`src/rtl/rxd_ext.sv`:
```
// Parametrised UART receiver: two-flop synchroniser, oversampled 3-sample majority vote,
// configurable data width, parity and stop bits, with per-frame parity/framing/break status.
module rxd_ext #(
  parameter int SCYCLE     = 50_000_000,
  parameter int BAUDRATE   = 9600,
  parameter int DATABITS   = 8,
  parameter int PARITY     = 0,
  parameter int STOPBITS   = 1,
  parameter int OVERSAMPLE = 16
) (
  input  logic                CLK,
  input  logic                RESET,
  input  logic                RX,
  output logic [DATABITS-1:0] RXDATA,
  output logic                RXVALID,
  output logic                RXBUSY,
  output logic                PERR,
  output logic                FERR,
  output logic                BREAKDET
);

  localparam int DIV_RAW = SCYCLE / (BAUDRATE * OVERSAMPLE);
  localparam int DIV     = (DIV_RAW > 0) ? DIV_RAW : 1;
  localparam int DW      = (DIV > 1) ? $clog2(DIV) : 1;
  localparam int TW      = $clog2(OVERSAMPLE);
  localparam int M       = OVERSAMPLE / 2;

  localparam logic [DW-1:0] DIV_LAST  = DW'(DIV - 1);
  localparam logic [TW-1:0] T_SAMP0   = TW'(M - 2);
  localparam logic [TW-1:0] T_SAMP1   = TW'(M - 1);
  localparam logic [TW-1:0] T_VOTE    = TW'(M);
  localparam logic [TW-1:0] T_LAST    = TW'(OVERSAMPLE - 1);
  localparam logic [3:0]    DATA_LAST = 4'(DATABITS - 1);
  localparam logic [3:0]    STOP_LAST = 4'(STOPBITS - 1);

  typedef enum logic [2:0] {
    S_IDLE,
    S_START,
    S_DATA,
    S_PAR,
    S_STOP,
    S_WAITIDLE
  } state_t;

  state_t              state_q, state_d;
  logic                rx_meta_q, rx_meta_d;
  logic                rxs_q, rxs_d;
  logic                rxs_prev_q, rxs_prev_d;
  logic [DW-1:0]       div_cnt_q, div_cnt_d;
  logic [TW-1:0]       tick_cnt_q, tick_cnt_d;
  logic [1:0]          samp_q, samp_d;
  logic [3:0]          bit_cnt_q, bit_cnt_d;
  logic [DATABITS-1:0] shift_q, shift_d;
  logic                par_q, par_d;
  logic                ferr_acc_q, ferr_acc_d;
  logic                ones_acc_q, ones_acc_d;
  logic [DATABITS-1:0] rxdata_q, rxdata_d;
  logic                rxvalid_q, rxvalid_d;
  logic                rxbusy_q, rxbusy_d;
  logic                perr_q, perr_d;
  logic                ferr_q, ferr_d;
  logic                breakdet_q, breakdet_d;

  logic fall, tick, vote, vote_tick, bit_end;
  logic parity_x, ferr_now, ones_now;

  // NOTE: every _d starts from its _q (or a fixed value) before any branch, so no latch is inferred.
  always_comb begin
    fall      = rxs_prev_q & ~rxs_q;
    tick      = (div_cnt_q == DIV_LAST);
    vote      = (samp_q[0] & samp_q[1]) | (samp_q[0] & rxs_q) | (samp_q[1] & rxs_q);
    vote_tick = tick && (tick_cnt_q == T_VOTE);
    bit_end   = tick && (tick_cnt_q == T_LAST);
    parity_x  = (^shift_q) ^ par_q;
    ferr_now  = ferr_acc_q | ~vote;
    ones_now  = ones_acc_q | vote;

    state_d    = state_q;
    rx_meta_d  = RX;
    rxs_d      = rx_meta_q;
    rxs_prev_d = rxs_q;
    samp_d     = samp_q;
    bit_cnt_d  = bit_cnt_q;
    shift_d    = shift_q;
    par_d      = par_q;
    ferr_acc_d = ferr_acc_q;
    ones_acc_d = ones_acc_q;
    rxdata_d   = rxdata_q;
    rxvalid_d  = 1'b0;
    rxbusy_d   = rxbusy_q;
    perr_d     = perr_q;
    ferr_d     = ferr_q;
    breakdet_d = breakdet_q;

    if (tick) begin
      div_cnt_d  = '0;
      tick_cnt_d = (tick_cnt_q == T_LAST) ? '0 : tick_cnt_q + 1'b1;
    end else begin
      div_cnt_d  = div_cnt_q + 1'b1;
      tick_cnt_d = tick_cnt_q;
    end
    if (tick && (tick_cnt_q == T_SAMP0)) samp_d[0] = rxs_q;
    if (tick && (tick_cnt_q == T_SAMP1)) samp_d[1] = rxs_q;

    unique case (state_q)
      S_IDLE: begin
        rxbusy_d = 1'b0;
        if (fall) begin
          // Re-phase the bit timing to the detected start edge.
          state_d    = S_START;
          rxbusy_d   = 1'b1;
          div_cnt_d  = '0;
          tick_cnt_d = '0;
          ferr_acc_d = 1'b0;
          ones_acc_d = 1'b0;
        end
      end
      S_START: begin
        if (vote_tick && vote) begin
          state_d  = S_IDLE;
          rxbusy_d = 1'b0;
        end else if (bit_end) begin
          state_d   = S_DATA;
          bit_cnt_d = '0;
        end
      end
      S_DATA: begin
        if (vote_tick) begin
          shift_d    = {vote, shift_q[DATABITS-1:1]};
          ones_acc_d = ones_now;
        end else if (bit_end) begin
          if (bit_cnt_q == DATA_LAST) begin
            state_d   = (PARITY != 0) ? S_PAR : S_STOP;
            bit_cnt_d = '0;
          end else begin
            bit_cnt_d = bit_cnt_q + 1'b1;
          end
        end
      end
      S_PAR: begin
        if (vote_tick) begin
          par_d      = vote;
          ones_acc_d = ones_now;
        end else if (bit_end) begin
          state_d   = S_STOP;
          bit_cnt_d = '0;
        end
      end
      S_STOP: begin
        if (vote_tick) begin
          ferr_acc_d = ferr_now;
          ones_acc_d = ones_now;
          // The frame completes at the vote of the last stop bit, not at its end.
          if (bit_cnt_q == STOP_LAST) begin
            rxvalid_d  = 1'b1;
            rxdata_d   = shift_q;
            perr_d     = (PARITY == 0) ? 1'b0 : ((PARITY == 2) ? parity_x : ~parity_x);
            ferr_d     = ferr_now;
            breakdet_d = ~ones_now;
            state_d    = ferr_now ? S_WAITIDLE : S_IDLE;
          end
        end else if (bit_end) begin
          bit_cnt_d = bit_cnt_q + 1'b1;
        end
      end
      S_WAITIDLE: begin
        rxbusy_d = 1'b0;
        if (rxs_q) state_d = S_IDLE;
      end
      default: begin
        state_d  = S_IDLE;
        rxbusy_d = 1'b0;
      end
    endcase
  end

  // NOTE: sequential state uses non-blocking assignments only; all next-state math lives above.
  always_ff @(posedge CLK or negedge RESET) begin
    if (!RESET) begin
      state_q    <= S_IDLE;
      rx_meta_q  <= 1'b1;
      rxs_q      <= 1'b1;
      rxs_prev_q <= 1'b1;
      div_cnt_q  <= '0;
      tick_cnt_q <= '0;
      samp_q     <= '0;
      bit_cnt_q  <= '0;
      shift_q    <= '0;
      par_q      <= 1'b0;
      ferr_acc_q <= 1'b0;
      ones_acc_q <= 1'b0;
      rxdata_q   <= '0;
      rxvalid_q  <= 1'b0;
      rxbusy_q   <= 1'b0;
      perr_q     <= 1'b0;
      ferr_q     <= 1'b0;
      breakdet_q <= 1'b0;
    end else begin
      state_q    <= state_d;
      rx_meta_q  <= rx_meta_d;
      rxs_q      <= rxs_d;
      rxs_prev_q <= rxs_prev_d;
      div_cnt_q  <= div_cnt_d;
      tick_cnt_q <= tick_cnt_d;
      samp_q     <= samp_d;
      bit_cnt_q  <= bit_cnt_d;
      shift_q    <= shift_d;
      par_q      <= par_d;
      ferr_acc_q <= ferr_acc_d;
      ones_acc_q <= ones_acc_d;
      rxdata_q   <= rxdata_d;
      rxvalid_q  <= rxvalid_d;
      rxbusy_q   <= rxbusy_d;
      perr_q     <= perr_d;
      ferr_q     <= ferr_d;
      breakdet_q <= breakdet_d;
    end
  end

  assign RXDATA   = rxdata_q;
  assign RXVALID  = rxvalid_q;
  assign RXBUSY   = rxbusy_q;
  assign PERR     = perr_q;
  assign FERR     = ferr_q;
  assign BREAKDET = breakdet_q;

endmodule
```
`config.mk`:
```
export PLATFORM = asap7
export DESIGN_NAME = rxd_ext
export DESIGN_NICKNAME = d
export VERILOG_FILES = /design/src/rtl/rxd_ext.sv
export SDC_FILE = /design/constraint.sdc
export NUM_CORES = 1
export LEC_CHECK = 0
export BUFFER_PORTS_ARGS = -buffer_cell BUFx4_ASAP7_75t_R
export CORE_MARGIN = 2
export CORE_UTILIZATION = 60
export CORNER = WC
export DETAILED_ROUTE_END_ITERATION = 16
export GPL_TIMING_DRIVEN = 0
export PLACE_DENSITY = 0.82
export SYNTH_ARGS = -nofsm -noshare
export SYNTH_HDL_FRONTEND = slang
export SYNTH_SLANG_ARGS = --single-unit
```
`constraint.sdc`:
```
# times in ps, capacitances in fF
create_clock -name CLK -period 480 [get_ports CLK]
set_input_delay 72 -clock CLK [delete_from_list [all_inputs] [get_ports CLK]]
set_output_delay 72 -clock CLK [all_outputs]
set_load 5 [all_outputs]
```
# After elaboration in Yosys (flattened, before gate mapping)

Index checks and enable logic that the tools add are counted.

$add $sub $neg: 3
Equality and inequality tests: 26
Mux-type cells: 40
Bitwise logic cells: 12
Reductions and logical operators: 18

Operator list:

| kind                  | count |
|---|---|
| $mux W4               | 12 |
| $mux W3               | 12 |
| $mux W9               | 3 |
| $ne A2 B2 Y1 const B  | 13 |
| $pmux W3 S6           | 1 |
| $pmux W4 S4           | 1 |
| $eq A4 B3 Y1 const B  | 3 |
| $reduce_and A10 Y1    | 1 |
| $add A9 B1 Y9 const B | 1 |
| $eq A9 B9 Y1 const B  | 1 |
| $reduce_and A3 Y1     | 3 |
| $add A4 B1 Y4 const B | 2 |
| $eq A4 B4 Y1 const B  | 2 |
| $mux W1               | 8 |
| $reduce_and A7 Y1     | 1 |
| $eq A3 B2 Y1 const B  | 2 |
| $eq A3 B3 Y1 const B  | 2 |
| $logic_and A1 B1 Y1   | 5 |
| $and A1 B1 Y1         | 4 |
| $logic_not A4 Y1      | 1 |
| $not A1 Y1            | 4 |
| $or A1 B1 Y1          | 4 |
| $pmux W1 S2           | 2 |
| $reduce_and A2 Y1     | 2 |
| other kinds (8)       | 9 |

Bits in registers: 47
Input port bits: 3
Output and inout bits: 13

# Depth between registers and ports, before layout

Gate-level depths: netlist of run 1.

Word-level depth: 9
Mapped depth: 8

# Worst setup path before layout of run 1

Ideal clock, no wire load.

Path kind: register to register
Start point: register div_cnt_q[4]
End point: register breakdet_q, in the netlist BREAKDET
Data arrival time: 414.8 ps
Required time: 445.7 ps
Path slack: 30.9 ps
Cell stages (with the launch flop): 8
Cells stage by stage: DFFASRHQNx1 > AND2x2 > AND5x2 > AND3x1 > AND3x1 > BUFx3 > AND3x1 > AO21x2

Longest elaborated chain between the ends: 3

RTL lines:

| item                        | line | source |
|---|---|---|
| from (decl)                 | 49   | `logic [DW-1:0] div_cnt_q, div_cnt_d;` |
| from (signal assigned)      | 203  | `div_cnt_q <= div_cnt_d;` |
| $eq A9 B9 Y1                | 70   | `tick = (div_cnt_q == DIV_LAST);` |
| $logic_and A1 B1 Y1         | 72   | `vote_tick = tick && (tick_cnt_q == T_VOTE);` |
| $reduce_and A3 Y1 (no line) | n/a  |  |
| to (signal assigned)        | 216  | `breakdet_q <= breakdet_d;` |
| to (decl)                   | 62   | `logic breakdet_q, breakdet_d;` |

Every way passes these cells.
A chain may end at the register's enable or synchronous reset.

# Worst setup path after layout of run 1

Start point: register div_cnt_q[1]
End point: register div_cnt_q[8]

Longest elaborated chain between the ends: 4
Elaborated cells between the ends (all ways): 5
Those cells by class: add/sub: 1; eq/ne: 1; mux: 3

RTL lines:

| item                                          | line   | source |
|---|---|---|
| $add A9 B1 Y9 or $eq A9 B9 Y1 (tied branches) | 99, 70 |  |
| $mux W9 (*)                                   | 95     | `if (tick) begin` |
| $mux W9                                       | 108    | `if (fall) begin` |
| $mux W9 (*)                                   | 105    | `unique case (state_q)` |
| named net div_cnt_d[8]                        | 49     |  |

Mark *: on every way through the listed nets, which the timed path passes. The rest lies on a longest branch.

==> metrics, run 1 <==
status complete, no violations; number of diodes 0; share of cells above drive strength 1 29.0%; largest net degree at the start of global routing 48; Final nets 316; fin crit share 98.5%; I/O pin cnt 16; fillers 290; Clock Latency Late Sink 85 ps; drc violations 0; Setup crit end kind flop; post-route insts no fill 368; maximum VDD drop 0.00176 V; critical path peak fanout 5; initial DRC count 81; fin. max-slew vios 0; Synth cell types 32; Cells after DPL 355; CTS Root Cell BUFx2; Area growth syn-to-layout 17.2%; remaining antenna violation count 0; worst setup margin 7.07 ps; M3 Track Usage GR 10.9%; std cell rows 27; Pleak 449 nW; clk slew on worst S/H paths 69 ps; Tot GR Track Use 5.22%; post-synthesis area per instance 0.146 µm²; Setup-failing EPs final 0; layer with the highest usage M2; H-tree levels 2; Final Skew 10.8 ps; Worst Hold Class primary input to asynchronous set/reset pin; Worst Tran Pin Value 163 ps; CTS Buffer Depth 2; detailed-route wire length 562 µm; most frequent cells in the layout DFFASRHQNx1, TIEHIx1, INVx1; GR Overflow Total 0; Vias/cell 6.17; max cap viols 0; HPWL Detailed 410 µm; fmax 2.11 GHz; Die Width 11.7 µm; pre-CTS WS 2.36 ps; sequential element share of the synthesized area 50.7%; initial cell density of the core 63.8%; vias in the first global route 2100; Die Y-Extent 11.7 µm; area used by multi-input combinational logic 14.9 µm²; WL/cell 1.53 µm; GR Layer Usage M4 1.67%; Core Region 55.1 µm²; grt M2 use 11.4%; CTS tree built; DIE AREA 136 µm²; CTS Sinks 47; RSZ-0062 raised after global routing no; via count 2272; DRT Pass-1 Iters 3; Slew HR 49.0%; minimum clock period 473 ps; WS Path Type flop to flop; CP Launch Type flop; Placer Congestion 0.524; Hold Fails Final Rpt 0; Req. time, crit path 541 ps; Synth Instances 241; sequential cell area 17.8 µm²; total CTS buffers 5; I/O Buffers 14; setup TNS 0 ps; number of synthesized register bits 47; synthesized area 35.1 µm²; Cell Pwr Density 4600 nW/µm²; Yosys warnings 1; arrival time worst endpoint 534 ps; first-pass GRT wire length 947 µm
## critical path, cell delays in order (launching register included)
cell and delay (ps):
DFFASRHQNx1 137, OR3x1 71, OR2x2 49, OR3x1 61, OR3x1 56, XNOR2x2 46, AND2x2 28
## metal layers
metal	routed length [µm]	vias to the layer above	part of all wire, %
M1	-	893	-
M2	201	1232	36
M3	291	130	52
M4	58	17	10
M5	9	0	1.6
M6	0	0	0
M7	0	-	0
## worst paths after layout
check                                            start                      to  slack, ps  cells past startpoint
worst max-delay path            div_cnt_q[1]$_DFF_PN0_  div_cnt_q[8]$_DFF_PN0_          7                      6
worst min-delay path                             RESET  div_cnt_q[5]$_DFF_PN0_         10                      1
worst max register to register  div_cnt_q[1]$_DFF_PN0_  div_cnt_q[8]$_DFF_PN0_          7                      6
worst min register to register     rx_meta_q$_DFF_PN1_    rxs_prev_d$_DFF_PN1_         67                      1
max in group asynchronous                        RESET    rxs_prev_q$_DFF_PN1_        382                      1
min in group CLK                                    RX     rx_meta_q$_DFF_PN1_         13                      2
## metrics by stage
step                utilization, %  hold slack, ps  instance area [µm²]  total power [mW]
CTS                           74.3            8.15                 40.9             0.187
global route                  74.7            1.74                 41.2             0.197
floorplan                        -            29.2                 37.1             0.135
detailed placement            72.9            69.4                 40.2             0.145
global placement              72.9            68.2                 40.2             0.144
finish                        74.7            9.76                 41.2             0.189
## synth_stat cells (all sizes together)
master     instances  share of area [%]
OR2                8                2.0
OA21              20                5.8
NOR2               8                2.0
OR3                9                2.2
BUF                8                2.2
OR5                2               0.66
INV               36                4.5
OA33               1               0.41
XOR2               2               0.91
TIEHI              1               0.12
AND3              17                4.2
XNOR2              1               0.46
AO221              1               0.41
NOR3               1               0.46
OR4                4                1.2
OA211              3                1.0
TIELO              1               0.12
OA31               1               0.62
OAI21              3                1.0
MAJ                1               0.37
AOI21              9                3.0
AND5               3                1.5
AND4               6                1.7
DFFASRHQN         47                 51
AND2              15                3.7
NAND2             22                5.5
AO21               9                2.3
NAND3              2               0.91
## where the power goes
part / leakage (nW) / switching (mW) / internal (mW)
logic: 350 / 0.0361 / 0.0329
clock network: 9.19 / 0.0298 / 0.0123
registers: 90.1 / 0.00938 / 0.0685
## state kept, by name, summed over array words and instances (netlist names), 2 cells and up
signal,count
shift_q,8
bit_cnt_q,4
RXDATA,8
samp_q,2
state_q,3
div_cnt_q,9
tick_cnt_q,4
## area by class of cell
cell class	instances	share of cell area, %
plain buffers	8	1.88
clock buffers	6	1.06
clock inverters	2	0.496
inverters	36	3.82
multi-input cells	148	36.2
flip-flops and latches	47	43.3
well taps	54	3.82
tie cells	48	5.10
repair buffers	19	4.35
## cell families after synthesis
kind of cell	count (synthesis)	synth area share, %
AOI/OAI and AO/OA	47	14.5
xor gates and xnor gates	3	1.37
adders and majority gates	1	0.373
buffers and inverters	44	6.68
DFF	47	50.7
other	2	0.249
and+or+nand+nor	97	26.1
## repair_timing
item,4_1_cts,5_1_grt
endpoints found under the setup margin,1,3
pin swaps,0,1
hold buffers,1,0
endpoints found under the hold margin,1,0
setup buffers,1,3
gates resized for setup,0,2
No activity file was read; power rests on OpenSTA's default activity.
==> inputs of run 2 (changes only) <==
- CORE_UTILIZATION: 60 -> 55
- MAX_ROUTING_LAYER: default -> M5
- PLACE_DENSITY: 0.82 -> 0.76
- SLEW_MARGIN: default -> 10
==> run 2 against run 1 <==
Against the previous run:
- utilization is 7.8 points lower
- critical path depth stayed put
- routed wire length stayed put
- clock power is 9.7% higher
- highest routed layer unchanged
- critical endpoint unchanged
==> metrics, run 2 (same netlist as run 1, synthesis figures left out) <==
fillers 345; pre-CTS WS 7.06 ps; status complete, no violations; total CTS buffers 5; number of diodes 0; Req. time, crit path 548 ps; largest net degree at the start of global routing 48; r2r startpoint div_cnt_q[1]$_DFF_PN0_; Final Skew 11.6 ps; Hold Crit Endpoint rx_meta_q$_DFF_PN1_; critical path peak fanout 5; hold path cells 2; fmax 2.14 GHz; post-route insts no fill 375; fin crit share 97.4%; CTS Sinks 47; Worst Tran Pin Value 169 ps; Hold Path Origin RX; Setup crit end kind flop; I/O pin cnt 16; H-tree levels 2; worst reg2reg path depth 6; DRT Pass-1 Iters 4; WL/cell 1.50 µm; r2r endpoint div_cnt_q[8]$_DFF_PN0_; flop2flop setup slack 13 ps; Area growth syn-to-layout 18.4%; Slew HR 47.2%; initial cell density of the core 56.5%; Worst Hold Class primary input to flop; maximum VDD drop 0.00124 V; power share of the sequential group 39.7%; Setup-failing EPs final 0; setup TNS 0 ps; dpl cell area 40.3 µm²; Largest register FFs 9; Tot GR Track Use 6.29%; minimum clock period 467 ps; initial DRC count 96; CP Launch Type flop; clk slew on worst S/H paths 68 ps; CTS tree built; Vias/cell 6.02; Hold Fails Final Rpt 0; I/O Buffers 14; Net Sw Power 0.0759 mW; Cells after DPL 359; Final nets 319; clock share of power 23.8%; Internal 0.118 mW; power share of the combinational group 36.5%; Die Y-Extent 12.0 µm; hold_ws 14.6 ps; Core Region 62.2 µm²; CTS Root Cell BUFx2; max cap viols 0; HPWL Detailed 403 µm; GR Overflow Total 0; Die Width 12.0 µm; std cell rows 29; M3 wire len 282 µm; CTS Buffer Depth 2; Final Core Density 66.9%; cell area after layout 41.6 µm²; share of cells above drive strength 1 29.3%; drc violations 0; detailed-route wire length 562 µm; WS Path Type flop to flop; Pwr Total 0.194 mW; remaining antenna violation count 0; sw frac 39.1%; fin. max-slew vios 0; Top reg by flops div_cnt_q; Routed M4 length 38 µm; worst setup margin 12.6 ps; arrival time worst endpoint 535 ps; Cell Pwr Density 4670 nW/µm²; RSZ-0062 raised after global routing no; Clock Latency Late Sink 87 ps; first-pass GRT wire length 955 µm; via count 2258; DIE AREA 144 µm²; Pleak 454 nW; vias in the first global route 2086; Routed M2 length 228 µm; most frequent cells in the layout DFFASRHQNx1, TIEHIx1, INVx1; Placer Congestion 0.588
-- run 2: power by group through the flow --
| stage | clock [mW] | combinational [mW] | sequential [mW] |
|---|---|---|---|
| 5_1_grt | 0.0495 | 0.0743 | 0.0779 |
| 6_report | 0.0462 | 0.0709 | 0.0770 |
| 3_5_place_dp | 0 | 0.0645 | 0.0808 |
| 2_1_floorplan | 0 | 0.0557 | 0.0796 |
| 3_3_place_gp | 0 | 0.0636 | 0.0809 |
| 4_1_cts | 0.0465 | 0.0655 | 0.0786 |
-- run 2: timing repair --
action | 4_1_cts | 5_1_grt
setup buffers | 1 | 5
hold endpoints to repair | 1 | 2
gates resized for setup | 0 | 1
hold buffers | 1 | 1
endpoints found under the setup margin | 1 | 4
-- run 2: how the worst max path moves through the flow --
stage,start,cells past startpoint,slack (ps),endpoint
floorplan,div_cnt_q[4]$_DFF_PN0_,7,31,BREAKDET$_DFFE_PN0P_
global placement,div_cnt_q[4]$_DFF_PN0_,7,8,BREAKDET$_DFFE_PN0P_
global route,div_cnt_q[1]$_DFF_PN0_,6,2,div_cnt_q[8]$_DFF_PN0_
CTS,div_cnt_q[5]$_DFF_PN0_,7,4,BREAKDET$_DFFE_PN0P_
finish,div_cnt_q[1]$_DFF_PN0_,6,13,div_cnt_q[8]$_DFF_PN0_
detailed placement,div_cnt_q[4]$_DFF_PN0_,7,7,BREAKDET$_DFFE_PN0P_
-- run 2: layout make-up --
| cell class | instances | area, µm² | share of cell area [%] |
|---|---|---|---|
| multi-input cells | 148 | 14.9 | 35.8 |
| inverters | 36 | 1.57 | 3.79 |
| plain buffers | 8 | 0.773 | 1.86 |
| clock buffers | 6 | 0.539 | 1.30 |
| repair buffers | 22 | 2.01 | 4.84 |
| flip-flops and latches | 47 | 17.8 | 42.8 |
| well taps | 58 | 1.69 | 4.07 |
| tie cells | 48 | 2.10 | 5.05 |
| clock inverters | 2 | 0.190 | 0.456 |
-- run 2: worst max-delay path, stage by stage, from the launching register on --
cell and delay (ps):
DFFASRHQNx1 134, OR3x1 70, OR2x2 50, OR3x1 63, OR3x1 57, XNOR2x2 46, AND2x2 28
-- run 2: per-layer routing --
| metal | part of all wire (%) | track usage, % |
|---|---|---|
| M5 | 2.1 | 1.11 |
| M3 | 50 | 9.71 |
| M7 | 0 | - |
| M4 | 6.8 | 1.43 |
| M6 | 0 | - |
| M2 | 41 | 11.2 |
==> inputs of run 3 (changes only) <==
- GPL_TIMING_DRIVEN: 0 -> default
==> run 3 against run 2 <==
Against the previous run:
- cell area shrank 0.84%
- fmax barely moved
- worst hold slack got worse by 11 ps
- non-clock buffer count did not move
- via count decreased by 0.27%
- critical endpoint is now state_q[2]$_DFFE_PN0P_
- largest power group unchanged
- highest routed layer unchanged
==> metrics, run 3 (same netlist as run 1, synthesis figures left out) <==
status complete, no violations; Largest register FFs 9; detailed-route wire length 558 µm; CP startpoint div_cnt_q[0]$_DFF_PN0_; Top reg by flops div_cnt_q; Final nets 319; Area growth syn-to-layout 17.4%; maximum VDD drop 0.00136 V; number of diodes 0; Placer Congestion 0.595; initial cell density of the core 56.5%; CP cell instances NAND2x1 > OR5x1 > OR3x1 > AO221x1 > OA33x2 > OAI21x1; post_cts resized 0; I/O pin cnt 16; via count 2252; flop2flop setup slack 13 ps; I/O Buffers 14; arrival time worst endpoint 522 ps; Core Region 62.2 µm²; fillers 342; first-pass GRT wire length 942 µm; fin. max-slew vios 0; Hold Fails Final Rpt 0; Die Width 12.0 µm; CTS Sinks 47; HPWL Detailed 419 µm; Tot GR Track Use 6.20%; Cell Pwr Density 4540 nW/µm²; H-tree levels 2; Pwr Total 0.187 mW; drc violations 0; RSZ-0062 raised after global routing no; CTS tree built; Worst Tran Pin Value 173 ps; DRT Pass-1 Iters 3; clk slew on worst S/H paths 68 ps; WS Path Type flop to flop; fin crit share 97.3%; Req. time, crit path 535 ps; initial DRC count 105; CP Launch Type flop; Vias/cell 6.01; largest net degree at the start of global routing 48; worst setup path endpoint state_q[2]$_DFFE_PN0P_; total CTS buffers 5; CTS Root Cell BUFx2; std cell rows 29; r2r endpoint state_q[2]$_DFFE_PN0P_; critical path peak fanout 5; vias in the first global route 2110; GR Overflow Total 0; Crit-path slowest cell DFFASRHQNx1; Setup crit end kind flop; post-route insts no fill 375; Clock Latency Late Sink 85 ps; CTS Buffer Depth 2; CP peak stage delay 124 ps; max cap viols 0; Final Skew 9.45 ps; share of cells above drive strength 1 29.0%; remaining antenna violation count 0; Die Y-Extent 12.0 µm; most frequent cells in the layout DFFASRHQNx1, TIEHIx1, INVx1; Pleak 438 nW; worst reg2reg path depth 6; minimum clock period 467 ps; Setup-failing EPs final 0; r2r startpoint div_cnt_q[0]$_DFF_PN0_; fmax 2.14 GHz; setup TNS 0 ps; Cells after DPL 364; DIE AREA 144 µm²; WL/cell 1.49 µm; hold_ws 3.63 ps; Worst Hold Class primary input to asynchronous set/reset pin; Slew HR 46.0%
==> run 3: cell count changes in the layout (fill, tap and decap cells not counted) <==
| cell | before | now |
|---|---|---|
| BUFx2 | 16 | 22 |
| BUFx3 | 3 | 0 |
| BUFx6f | 2 | 0 |
| INVx3 | 0 | 2 |
| AND3x1 | 16 | 17 |
| AND3x2 | 1 | 0 |
| BUFx8 | 1 | 0 |
| INVx4 | 1 | 0 |
| INVx5 | 1 | 0 |
==> run 3: worst min-delay path by stage <==
stage	from	endpoint	cells after the start
floorplan	RESET	rx_meta_q$_DFF_PN1_	0
global placement	rx_meta_q$_DFF_PN1_	rxs_prev_d$_DFF_PN1_	1
detailed placement	rx_meta_q$_DFF_PN1_	rxs_prev_d$_DFF_PN1_	1
CTS	RESET	RXDATA[0]$_DFFE_PN0P_	1
global route	RESET	RXDATA[0]$_DFFE_PN0P_	1
finish	RESET	RXDATA[1]$_DFFE_PN0P_	1
==> run 3: cell type report <==
cell class | instances | area [µm²] | area share (%)
clock buffers | 6 | 0.437 | 1.06
repair buffers | 30 | 2.60 | 6.29
well taps | 58 | 1.69 | 4.10
clock inverters | 2 | 0.146 | 0.353
inverters | 36 | 1.57 | 3.82
tie cells | 48 | 2.10 | 5.09
flip-flops and latches | 47 | 17.8 | 43.2
multi-input cells | 148 | 14.9 | 36.1
==> run 3: timing repair <==
item	in CTS	in global routing
endpoints found under the setup margin	0	9
endpoints found under the hold margin	1	0
setup buffers	0	2
hold buffers	1	0
==> run 3: critical path: cells and delay by family, from the launching register on <==
| kind | cells | cell delay, ps |
|---|---|---|
| flops | 1 | 124 |
| simple gates | 3 | 168 |
| compound gates | 3 | 145 |
==> run 3: per-stage QoR <==
step	cell area (µm²)	setup slack (ps)	utilization, %
after floorplan	37.1	30.9	-
after global placement	40.4	26.6	65.1
after detailed placement	40.4	21.7	65.1
after CTS	41.1	8.54	66.1
after global routing	41.2	0.878	66.4
final	41.2	12.9	66.4
==> run 3: layer usage <==
layer,vias to the layer above,GRT usage (%),wire [µm]
M7,-,-,0
M6,0,-,0
M5,0,1.14,9
M4,13,1.40,36
M3,89,9.82,288
M2,1251,10.7,223
M1,899,-,-
==> run 3: power breakdown <==
| group | switching [mW] | leakage [nW] | internal, mW | total [mW] |
|---|---|---|---|---|
| Clock | 0.0284 | 7.78 | 0.0115 | 0.0399 |
| Combinational | 0.0363 | 340 | 0.0330 | 0.0696 |
| Sequential | 0.00899 | 90.1 | 0.0685 | 0.0776 |
| Total | 0.0737 | 438 | 0.113 | 0.187 |
